`src/rtl/rr_request_encoder8_pkg.sv`:
```
// Shared constants and helpers for the 8-way round-robin request encoder.
package rr_request_encoder8_pkg;

    localparam int N_REQ = 8;
    localparam int IDX_W = 3;

    localparam logic [IDX_W-1:0] RR_PTR_RST = 3'd0;

    function automatic logic [N_REQ-1:0] onehot8(input logic [IDX_W-1:0] idx);
        return N_REQ'(1) << idx;
    endfunction

endpackage

```
`src/rtl/rr_request_encoder8_if.sv`:
```
// Request/grant bundle between the request sources, the encoder and the index consumer.
interface rr_request_encoder8_if;
    import rr_request_encoder8_pkg::*;

    logic [N_REQ-1:0] req;
    logic             flush;
    logic [IDX_W-1:0] out_idx;
    logic             out_valid;
    logic             out_ready;
    logic [N_REQ-1:0] pending_o;

    modport master (
        input  req, flush, out_ready,
        output out_idx, out_valid, pending_o
    );

    modport slave (
        output req, flush, out_ready,
        input  out_idx, out_valid, pending_o
    );

endinterface

```
`src/rtl/rr_request_encoder8_pick8.sv`:
```
// Combinational round-robin pick: first set bit of cand at or after ptr, wrapping 7 to 0.
module rr_pick8
    import rr_request_encoder8_pkg::*;
(
    input  logic [N_REQ-1:0] cand_i,
    input  logic [IDX_W-1:0] ptr_i,
    output logic [IDX_W-1:0] pick_o,
    output logic             any_o
);

    logic [N_REQ-1:0] rot;
    logic [IDX_W-1:0] off;

    // Rotating right by ptr puts the highest-priority candidate at bit 0.
    assign rot = (cand_i >> ptr_i) | (cand_i << (4'd8 - {1'b0, ptr_i}));

    always_comb begin
        off   = '0;
        any_o = 1'b0;
        for (int i = N_REQ - 1; i >= 0; i--) begin
            if (rot[i]) begin
                off   = IDX_W'(i);
                any_o = 1'b1;
            end
        end
    end

    assign pick_o = off + ptr_i;

endmodule

```
`src/rtl/rr_request_encoder8.sv`:
```
// Sticky 8-source request collector with round-robin selection onto a registered valid/ready index slot.
module rr_request_encoder8
    import rr_request_encoder8_pkg::*;
(
    input  logic                  clk,
    input  logic                  rst,
    rr_request_encoder8_if.master bus
);

    logic [N_REQ-1:0] pending_q, pending_d;
    logic [IDX_W-1:0] rr_ptr_q, rr_ptr_d;
    logic [IDX_W-1:0] out_idx_q, out_idx_d;
    logic             out_valid_q, out_valid_d;

    logic [N_REQ-1:0] cand;
    logic [IDX_W-1:0] pick;
    logic             any;
    logic             slot_free;

    assign cand      = pending_q | bus.req;
    assign slot_free = !out_valid_q || bus.out_ready;

    rr_pick8 u_pick (
        .cand_i (cand),
        .ptr_i  (rr_ptr_q),
        .pick_o (pick),
        .any_o  (any)
    );

    always_comb begin
        pending_d   = cand;
        rr_ptr_d    = rr_ptr_q;
        out_idx_d   = out_idx_q;
        out_valid_d = out_valid_q;
        if (bus.flush) begin
            pending_d   = '0;
            out_valid_d = 1'b0;
        end else if (slot_free) begin
            if (any) begin
                // A request on the picked bit this cycle is absorbed by this grant.
                out_idx_d   = pick;
                out_valid_d = 1'b1;
                pending_d   = cand & ~onehot8(pick);
                rr_ptr_d    = pick + 3'd1;
            end else begin
                out_valid_d = 1'b0;
            end
        end
    end

    always_ff @(posedge clk or posedge rst) begin
        if (rst) begin
            pending_q   <= '0;
            rr_ptr_q    <= RR_PTR_RST;
            out_idx_q   <= '0;
            out_valid_q <= 1'b0;
        end else begin
            pending_q   <= pending_d;
            rr_ptr_q    <= rr_ptr_d;
            out_idx_q   <= out_idx_d;
            out_valid_q <= out_valid_d;
        end
    end

    assign bus.out_idx   = out_idx_q;
    assign bus.out_valid = out_valid_q;
    assign bus.pending_o = pending_q;

endmodule
```
`src/flat_wrapper.sv`:
```
// flat-port wrapper written by rule: the top's interface ports become plain ports
module rr_request_encoder8_flat import rr_request_encoder8_pkg::*;
  (clk, rst, bus_req, bus_flush, bus_out_ready, bus_out_idx, bus_out_valid, bus_pending_o);
  rr_request_encoder8_if bus_i ();
  input  logic clk;
  input  logic rst;
  input wire logic [$bits(bus_i.req)-1:0] bus_req;
  input wire logic [$bits(bus_i.flush)-1:0] bus_flush;
  input wire logic [$bits(bus_i.out_ready)-1:0] bus_out_ready;
  output wire logic [$bits(bus_i.out_idx)-1:0] bus_out_idx;
  output wire logic [$bits(bus_i.out_valid)-1:0] bus_out_valid;
  output wire logic [$bits(bus_i.pending_o)-1:0] bus_pending_o;
  assign bus_i.req = bus_req;
  assign bus_i.flush = bus_flush;
  assign bus_i.out_ready = bus_out_ready;
  assign bus_out_idx = bus_i.out_idx;
  assign bus_out_valid = bus_i.out_valid;
  assign bus_pending_o = bus_i.pending_o;
  rr_request_encoder8 u_core (.clk(clk), .rst(rst), .bus(bus_i));
endmodule
```
`config.mk`:
```
export PLATFORM = ihp-sg13g2
export DESIGN_NAME = rr_request_encoder8_flat
export DESIGN_NICKNAME = d
export VERILOG_FILES = /design/src/rtl/rr_request_encoder8_pkg.sv /design/src/rtl/rr_request_encoder8_if.sv /design/src/rtl/rr_request_encoder8_pick8.sv /design/src/rtl/rr_request_encoder8.sv /design/src/flat_wrapper.sv
export SDC_FILE = /design/constraint.sdc
export NUM_CORES = 1
export LEC_CHECK = 0
export ABC_CLOCK_PERIOD_IN_PS = 1840
export BUFFER_PORTS_ARGS = -buffer_cell sg13g2_buf_2
export CORE_MARGIN = 20
export CORE_UTILIZATION = 53
export CTS_CLUSTER_DIAMETER = 30
export DETAILED_ROUTE_END_ITERATION = 10
export PLACE_DENSITY = 0.78
export SYNTH_ARGS = -nofsm -noshare
export SYNTH_HDL_FRONTEND = slang
export SYNTH_SLANG_ARGS = --single-unit
```
`constraint.sdc`:
```
create_clock -name clk -period 1.84 [get_ports clk]
set_clock_uncertainty 0.05 [all_clocks]
set_input_delay 0 -clock clk [delete_from_list [all_inputs] [get_ports clk]]
set_output_delay 0 -clock clk [all_outputs]
set_load 0.05 [all_outputs]
```
# [Word level (Yosys, flattened, before mapping)]
# Cells that the tools add are included.
[word_totals] reg_bits=15 inputBits=12 output_inout_bits=12
[op_classes] add_sub_neg=3 shift=3 muxes=22 bitwise=5 n_reduce_logical=4
[ops] op="3-bit two-way mux" n=8
[ops] op="8-bit two-way mux" n=3
[ops] op="8-bit OR" n=2
[ops] op="1-bit two-way mux" n=11
[ops] op="8-bit bitwise AND" n=1
[ops] op="8-bit inverter" n=1
[ops] op="1-bit by 3-bit left shift with 8-bit output (first input constant)" n=1
[ops] op="8-bit by 4-bit left shift with 8-bit output" n=1
[ops] op="8-bit by 3-bit >> shifter with 8-bit output" n=1
[ops] op="4-bit by 3-bit subtractor with 4-bit output (first input constant)" n=1
[ops] op="3-bit by 1-bit adder with 3-bit output (second input constant)" n=1
[ops] op="3-bit adder" n=1
[ops] op="3-bit AND reduction" n=1
[ops] op="2-bit nonzero test" n=1
[ops] op="1-bit zero test" n=1
[ops] op="1-bit logical OR" n=1
[ops] op="1-bit inverter" n=1

# [Logic depth before layout (Yosys ltp)]
# Gate-level depths: netlist (run 1).
[logic_depth] ltp_word=18 mapped_depth=12 depth_no_buf=10

# [Cells and area by module]
# From an unflattened synthesis (run 1), not the netlist that was laid out.
[hier_totals] cells_unflattened=175 hier_area_um2=2678.0
[by_module_without_submodules] module="rr_pick8" instances=1 cells_per_inst=106 area_each_um2=1413.3 seq_area_each_um2=0.0
[by_module_without_submodules] module="rr_request_encoder8" instances=1 cells_per_inst=69 area_each_um2=1264.6 seq_area_each_um2=734.8

# [Worst setup path before layout (run 1)]
# OpenSTA, ideal clock, no wires.
[synth_path] kind="register to register" from="register u_core.rr_ptr_q[0]" to="register u_core.pending_q[2], in the netlist u_core.bus.pending_o[2]" setup_ps=128 arrival_time_ps=1700 required_ps=1662 path_slack_ps=-38 stages_incl_launch_ff=12 n_path_buf=2 synth_period_minus_slack_ps=1878 path_cell_list="dfrbpq_1 buf_16 buf_16 mux4_1 mux2_1 and2_1 o21ai_1 and3_2 xnor2_1 mux2_1 nor2_1 nor3_2"
[synth_between] elab_chain_len=18 elab_cells_between_ends=27 cone_classes="add/sub (2); shift (3); mux (19); bitwise (3)"
[synth_rtl] item="from (decl)" line_no="rr_request_encoder8.sv:11" rtl="logic [IDX_W-1:0] rr_ptr_q, rr_ptr_d;"
[synth_rtl] item="from (signal assigned)" line_no="rr_request_encoder8.sv:59" rtl="rr_ptr_q <= rr_ptr_d;"
[synth_rtl] item="4-bit by 3-bit subtractor with 4-bit output" line_no="rr_request_encoder8_pick8.sv:15" rtl="assign rot = (cand_i >> ptr_i) | (cand_i << (4'd8 - {1'b0, ptr_i}));"
[synth_rtl] item="8-bit by 4-bit left shift with 8-bit output" line_no="rr_request_encoder8_pick8.sv:15"
[synth_rtl] item="8-bit OR" line_no="rr_request_encoder8_pick8.sv:15"
[synth_rtl] item="3-bit two-way mux (8 in series)" line_no="rr_request_encoder8_pick8.sv:21" rtl="if (rot[i]) begin"
[synth_rtl] item="3-bit adder" line_no="rr_request_encoder8_pick8.sv:28" rtl="assign pick_o = off + ptr_i;"
[synth_rtl] item="1-bit by 3-bit left shift with 8-bit output" line_no="rr_request_encoder8_pkg.sv:10" rtl="return N_REQ'(1) << idx;"
[synth_rtl] item="8-bit inverter" line_no="rr_request_encoder8.sv:43" rtl="pending_d = cand & ~onehot8(pick);"
[synth_rtl] item="8-bit bitwise AND" line_no="rr_request_encoder8.sv:43"
[synth_rtl] item="8-bit two-way mux *" line_no="rr_request_encoder8.sv:39" rtl="if (any) begin"
[synth_rtl] item="8-bit two-way mux *" line_no="rr_request_encoder8.sv:38" rtl="end else if (slot_free) begin"
[synth_rtl] item="8-bit two-way mux *" line_no="rr_request_encoder8.sv:35" rtl="if (bus.flush) begin"
[synth_rtl] item="named net u_core.pending_d[2]" line_no="rr_request_encoder8.sv:10" rtl="logic [N_REQ-1:0] pending_q, pending_d;"
[synth_rtl] item="to (signal assigned)" line_no="rr_request_encoder8.sv:58" rtl="pending_q <= pending_d;"
[synth_rtl] item="to (decl)" line_no="rr_request_encoder8.sv:10"
# Mark *: on every way through the listed nets, which the timed path passes. The rest lies on a longest branch.
# A chain may end at the register's enable or synchronous reset.

# [Worst setup path in the final report (run 1)]
[layout_path] from="register u_core.rr_ptr_q[0]" to="register u_core.pending_q[7], in the netlist u_core.bus.pending_o[7]"
# The elaborated chain is that of the path after synthesis.

==> results.sh, run 1 <==
export IMPL_num_fill_cells=174
export IMPL_yosys_warnings=1
export IMPL_synth_yosys_seq_area_share_pct=28.8
export IMPL_ys_ff_latch=15
export IMPL_min_period_ns=2.01
export IMPL_hpwl_um=4580
export IMPL_rrSetupSlack_ns=-0.17
export IMPL_grt_pass1_vias=1491
export IMPL_dp_cells=217
export IMPL_grt_start_max_net_pins=9
export IMPL_crit_top_cell="buf_1"
export IMPL_drive_above_1_share_pct=29.0
export IMPL_fin_cells=245
export IMPL_dr_pass1_iters=4
export IMPL_required_ns=1.86
export IMPL_rsz0062_at_grt="yes"
export IMPL_final_area_mm2=0.00324
export IMPL_final_cell_mix="buf_1, buf_2, nor2_1, o21ai_1, mux2_1"
export IMPL_timing_final_ws_setup_ns=-0.169
export IMPL_crit_fanout=8
export IMPL_avgSynthCellArea_um2=15.8
export IMPL_slew_viol_final=0
export IMPL_end_kind="flip-flop"
export IMPL_place_congestion=0.561
export IMPL_outcome="finished, violations left"
export IMPL_start_util_pct=57.4
export IMPL_worst_pin_slew_ns=0.255
export IMPL_register_area_um2=751
export IMPL_antennaDiodeCount=0
export IMPL_taps=0
export IMPL_setup_violations=11
export IMPL_htreeDepth=2
export IMPL_wl_um=6440
export IMPL_finalCritPeriodShare_pct=109
export IMPL_hold_viol_final=0
export IMPL_max_clock_path_buffers=2
export IMPL_cts_sinks=15
export IMPL_cp_start_kind="flip-flop"
export IMPL_min_from="bus_req[1]"
export IMPL_ios=24
export IMPL_clk_insertion_delay_late_ns=0.20
export IMPL_cts_made_buffers=5
export IMPL_antenna_found_initial=0
export IMPL_wl_metal4_um=675
export IMPL_cpMaxStageDelayCell="dfrbpq_2"
export IMPL_track_usage_pct=6.96
export IMPL_max_freq_ghz=0.498
export IMPL_core_area_mm2=0.00444
export IMPL_vias_per_cell=6.63
export IMPL_holdPathEnd="u_core.bus.pending_o[1]$_DFF_PP0_"
export IMPL_dieArea_mm2=0.0120
export IMPL_drtIter0Drc=208
export IMPL_hold_depth=3
export IMPL_num_rows=17
export IMPL_r2r_cells=14
export IMPL_synthFlopType="dfrbpq_1"
export IMPL_critPathKind="flip-flop to flip-flop"
export IMPL_drt_metal2_wl_um=3180
export IMPL_violations="negative setup slack"
export IMPL_multi_input_area_mm2=0.00161
export IMPL_final_common_cell="buf_1"
export IMPL_clk_pin_slew_ns=0.07
export IMPL_placed_area_mm2=0.00290
export IMPL_wl_per_cell_um=26.3
export IMPL_syn_nets=173
export IMPL_fin_setup_tns_ns=-1.39
export IMPL_grt_pass1_wl_um=9320
export IMPL_cpPeakStageDelay_ns=0.25
export IMPL_drc=0
export IMPL_nets=256
export IMPL_arrival_ns=2.03
export IMPL_crit_chain="buf_8 -> nor3_2 -> buf_1 -> buf_1 -> a221oi_1 -> buf_1 -> nor4_2 -> nand2b_1 -> nor2b_2 -> xnor2_1 -> xor2_1 -> buf_2 -> nor2b_2 -> nor3_2"
export IMPL_die_height_um=109
export IMPL_hp_class="primary input to flip-flop"
export IMPL_drv_cap=0
export IMPL_yosysUniqueCellTypes=33
export IMPL_io_buffers=23
export IMPL_reg2reg_from="u_core.rr_ptr_q[0]$_DFFE_PP0P_"
export IMPL_vias=1624
export IMPL_overflow=0
export IMPL_syn2layout_area_growth_pct=27.3
export IMPL_synth_area_mm2=0.00255
export IMPL_slew_headroom_pct=89.8
export IMPL_utilization_pct=73.0
export IMPL_synthCells=161
export IMPL_r2r_end="u_core.bus.pending_o[7]$_DFF_PP0_"
export IMPL_wl_metal3_um=2580
export IMPL_chipWidth_um=109
export IMPL_cts_root_buffer="buf_2"
export IMPL_ant_nets=0
export IMPL_cts_tree="built"
export IMPL_fanout_violations=0
==> sequential cells by signal, summed over array words and instances (netlist names) <==
signal / cells
u_core.bus.pending_o: 8
u_core.bus.out_idx: 3
u_core.rr_ptr_q: 3
u_core.bus.out_valid: 1
==> worst max path at each step <==
| stage | slack, ns | start | cells past startpoint | endpoint |
|---|---|---|---|---|
| after floorplan | 0.003 | u_core.bus.pending_o[4]$_DFF_PP0_ | 11 | u_core.bus.pending_o[4]$_DFF_PP0_ |
| after global placement | -0.06 | u_core.rr_ptr_q[0]$_DFFE_PP0P_ | 10 | u_core.bus.pending_o[0]$_DFF_PP0_ |
| after detailed placement | -0.13 | u_core.rr_ptr_q[0]$_DFFE_PP0P_ | 10 | u_core.bus.pending_o[0]$_DFF_PP0_ |
| after CTS | -0.07 | u_core.rr_ptr_q[0]$_DFFE_PP0P_ | 13 | u_core.bus.pending_o[7]$_DFF_PP0_ |
| after global routing | -0.27 | u_core.rr_ptr_q[0]$_DFFE_PP0P_ | 14 | u_core.bus.pending_o[7]$_DFF_PP0_ |
| final | -0.17 | u_core.rr_ptr_q[0]$_DFFE_PP0P_ | 14 | u_core.bus.pending_o[7]$_DFF_PP0_ |
==> per-layer routing <==
metal   track usage, %  share of wire [%]  vias up
Metal3            10.1                 40      130
Metal5               0              0.062        -
Metal1               -                  -      758
Metal4           0.278                 10        2
Metal2            18.5                 49      734
==> critical path, delay by kind of cell (launching register included) <==
family,cells,cell delay [ns]
and+or+nand+nor,6,0.66
DFF,1,0.25
buffers and inverters,5,0.54
AOI/OAI and AO/OA,1,0.10
xor gates and xnor gates,2,0.29
==> what timing repair did <==
action / in CTS / in global routing
gates resized for setup: 9 / 9
hold buffers: 3 / 0
endpoints found under the setup margin: 11 / 14
gates cloned: 0 / 0
hold endpoints to repair: 3 / 0
setup buffers: 11 / 7
pin swaps: 15 / 16
==> cell families after synthesis <==
| family | synth area share, % |
|---|---|
| AO/OA/AOI/OAI | 11.7 |
| XOR/XNOR | 5.70 |
| buffers and inverters | 9.90 |
| flip-flops | 28.8 |
| multiplexers | 14.6 |
| AND/OR/NAND/NOR | 29.2 |
==> cells in the mapped netlist (5+ instances only) <==
library cell / number / share of area [%]
nor2b_1: 8 / 2.8
a21oi_1: 7 / 2.5
dfrbpq_1: 15 / 29
nand3_1: 8 / 2.8
mux4_1: 5 / 7.5
nor2_1: 18 / 5.1
xnor2_1: 8 / 4.6
a22oi_1: 6 / 2.6
or2_1: 8 / 2.8
nand2_1: 9 / 2.6
o21ai_1: 11 / 3.9
nor3_2: 6 / 3.8
mux2_1: 10 / 7.1
==> layout make-up <==
type	instances	area share, %
clock buffers	7	1.85
clock inverters	1	0.168
inverters	4	1.06
multi-input cells	133	49.7
flip-flops and latches	15	23.2
repair buffers	85	24.0
==> per-stage QoR <==
| step | hold slack, ns | worst slack, ns |
|---|---|---|
| 3_5_place_dp | 0.0925 | -0.128 |
| 3_3_place_gp | 0.0880 | -0.0562 |
| 5_1_grt | 0.0147 | -0.273 |
| 6_report | 0.0181 | -0.169 |
| 2_1_floorplan | 0.0968 | 0.00256 |
| 4_1_cts | 0.0124 | -0.0668 |
Power of run 1 is not shown: default switching activity piles up to over one toggle a cycle in this logic, so the estimate is an artifact.
==> run 2: changes to the inputs <==
CAP_MARGIN = 20   (was default)
SYNTH_HIERARCHICAL = 1   (was default)
==> run 2 against run 1 <==
The run still ends with negative setup slack unresolved; highest routed layer unchanged; largest cell class unchanged; cell count rose by 17%; die area up 3.2%; global-route usage rose by 1.2 points; routed wire length rose by 38%; critical endpoint is now u_core/bus.pending_o[0]$_DFF_PP0_; via count up 23%.
==> results.sh, run 2 <==
export IMPL_outcome="finished, violations left"
export IMPL_violations="negative setup slack"
export IMPL_ios=24
export IMPL_yosysUniqueCellTypes=33
export IMPL_antenna_found_initial=0
export IMPL_critical_path_startpoint="u_core/bus.pending_o[1]$_DFF_PP0_"
export IMPL_crit_fanout=4
export IMPL_num_rows=18
export IMPL_vias=1991
export IMPL_worst_pin_slew_ns=0.263
export IMPL_final_common_cell="buf_1"
export IMPL_fanout_violations=0
export IMPL_cts_sinks=15
export IMPL_io_buffers=23
export IMPL_taps=0
export IMPL_cts_tree="built"
export IMPL_yosysMostFrequentCell="nor2_1"
export IMPL_ys_ff_latch=15
export IMPL_grt_start_max_net_pins=9
export IMPL_rrSetupSlack_ns=-0.33
export IMPL_grt_pass1_vias=1678
export IMPL_vias_per_cell=6.96
export IMPL_synthCells=175
export IMPL_p_leak_uw=0.101
export IMPL_min_period_ns=2.17
export IMPL_hpwl_um=4900
export IMPL_ant_nets=0
export IMPL_largest_reg_flops=8
export IMPL_powerDensity_mw_per_mm2=980
export IMPL_start_util_pct=55.8
export IMPL_setup_violations=14
export IMPL_crit_path_end="u_core/bus.pending_o[0]$_DFF_PP0_"
export IMPL_ir_drop_mv=13.9
export IMPL_wl_um=8860
export IMPL_synth_top_area_share_pct=27.4
export IMPL_overflow=0
export IMPL_r2r_cells=14
export IMPL_track_usage_pct=8.19
export IMPL_die_height_um=111
export IMPL_cts_root_buffer="buf_4"
export IMPL_cts_made_buffers=5
export IMPL_required_ns=1.84
export IMPL_clk_pin_slew_ns=0.04
export IMPL_clk_insertion_delay_late_ns=0.18
export IMPL_drc=0
export IMPL_reg2reg_from="u_core/bus.pending_o[1]$_DFF_PP0_"
export IMPL_yosys_warnings=5
export IMPL_dr_pass1_iters=4
export IMPL_grt_pass1_wl_um=11200
export IMPL_place_congestion=0.512
export IMPL_synth_yosys_seq_area_share_pct=27.4
export IMPL_syn2layout_area_growth_pct=41.3
export IMPL_rsz0062_at_grt="yes"
export IMPL_drive_above_1_share_pct=36.0
export IMPL_drv_cap=0
export IMPL_avgSynthCellArea_um2=15.3
export IMPL_dieArea_mm2=0.0123
export IMPL_wl_metal3_um=3270
export IMPL_end_kind="flip-flop"
export IMPL_core_area_mm2=0.00480
export IMPL_drt_metal2_wl_um=4150
export IMPL_htreeDepth=2
export IMPL_arrival_ns=2.17
export IMPL_synth_top_cells_by_count="nor2_1, inv_1, nor3_1"
export IMPL_drtIter0Drc=321
export IMPL_wl_per_cell_um=31.0
export IMPL_slew_viol_final=0
export IMPL_max_freq_ghz=0.461
export IMPL_finalCritPeriodShare_pct=118
export IMPL_timing_final_ws_setup_ns=-0.328
export IMPL_synthFlopType="dfrbpq_1"
export IMPL_nets=297
export IMPL_max_clock_path_buffers=2
export IMPL_chipWidth_um=111
export IMPL_synth_area_mm2=0.00268
export IMPL_hold_viol_final=0
export IMPL_ys_top_cells_by_area="dfrbpq_1, mux4_1, mux2_1"
export IMPL_wl_metal4_um=1430
export IMPL_critPathKind="flip-flop to flip-flop"
export IMPL_r2r_end="u_core/bus.pending_o[0]$_DFF_PP0_"
export IMPL_syn_nets=187
export IMPL_antennaDiodeCount=0
export IMPL_cp_start_kind="flip-flop"
export IMPL_slew_headroom_pct=89.5
export IMPL_yosysTopAreaCell="dfrbpq_1"
export IMPL_final_cell_mix="buf_1, buf_2, nor2_1, inv_1"
export IMPL_fin_setup_tns_ns=-3.26
export IMPL_hp_class="primary input to flip-flop"
export IMPL_utilization_pct=78.8
run 2: cells by family (layout without fill, tap and decap cells):
family | Yosys count | count (layout) | share of synthesized area (%)
flip-flops | 15 | 15 | 27.4
AO/OA/AOI/OAI | 22 | 22 | 9.55
AND/OR/NAND/NOR | 87 | 87 | 30.1
multiplexers | 18 | 18 | 18.2
buffers and inverters | 28 | 139 | 12.0
XOR/XNOR | 5 | 5 | 2.71
run 2: timing repair:
item	4_1_cts	5_1_grt
pin swaps	12	29
gates cloned	0	0
endpoints found under the setup margin	14	14
resized for setup	32	31
endpoints found under the hold margin	2	0
setup buffers	16	19
hold buffers	2	0
run 2: stage by stage:
step           area (um^2)  power (uW)  worst slack [ns]  hold slack, ns  std cells
6_report              3780        3710            -0.328          0.0191        286
5_1_grt               3780        3850            -0.386          0.0183        286
4_1_cts               3490        3100           -0.0507          0.0130        269
3_5_place_dp          3130        2680            -0.192          0.0866        243
3_3_place_gp          3130        2600            -0.137          0.0849        243
2_1_floorplan         2690        2160            0.0228          0.0766        175
run 2: layout make-up:
type	instances	area [um^2]
inverter	19	149
fill	172	1020
clock buffer	7	87.1
sequential	15	753
timing repair buffer	112	1020
multi-input combinational	132	1770
clock inverter	1	5.44
run 2: how the worst min path moves through the flow:
| stage | cells past startpoint | start | slack, ns | endpoint |
|---|---|---|---|---|
| final | 3 | bus_req[2] | 0.02 | u_core/bus.pending_o[2]$_DFF_PP0_ |
| after global routing | 3 | bus_req[2] | 0.02 | u_core/bus.pending_o[2]$_DFF_PP0_ |
| after CTS | 3 | bus_req[2] | 0.01 | u_core/bus.pending_o[2]$_DFF_PP0_ |
| after detailed placement | 2 | bus_flush | 0.09 | u_core/bus.out_valid$_DFFE_PP0P_ |
| after global placement | 2 | bus_flush | 0.08 | u_core/bus.out_valid$_DFFE_PP0P_ |
| after floorplan | 2 | bus_flush | 0.08 | u_core/bus.out_valid$_DFFE_PP0P_ |
run 2: worst max-delay path, stage by stage, from the launching register on:
cell,delay (ns)
dfrbpq_2,0.19
nor2_2,0.09
inv_4,0.06
buf_2,0.10
mux4_1,0.22
a21o_1,0.15
buf_1,0.09
or4_1,0.19
a21oi_1,0.13
xor2_1,0.17
xnor2_1,0.11
buf_2,0.10
nand2b_2,0.14
nor4_2,0.20
nor3_2,0.07
run 2: per-layer routing:
metal   vias to the layer above  GRT usage, %  part of all wire [%]
Metal2                      936          22.8                    47
Metal5                        -             0                 0.090
Metal1                      851             -                     -
Metal3                      202          10.1                    37
Metal4                        2          1.85                    16
run 2: power breakdown:
group	internal, uW	switching, uW	total [uW]
logic	1290	1490	2780
registers	654	73.8	728
clock network	113	84.2	198
total	2060	1650	3710
No activity file was read; power rests on OpenSTA's default activity.
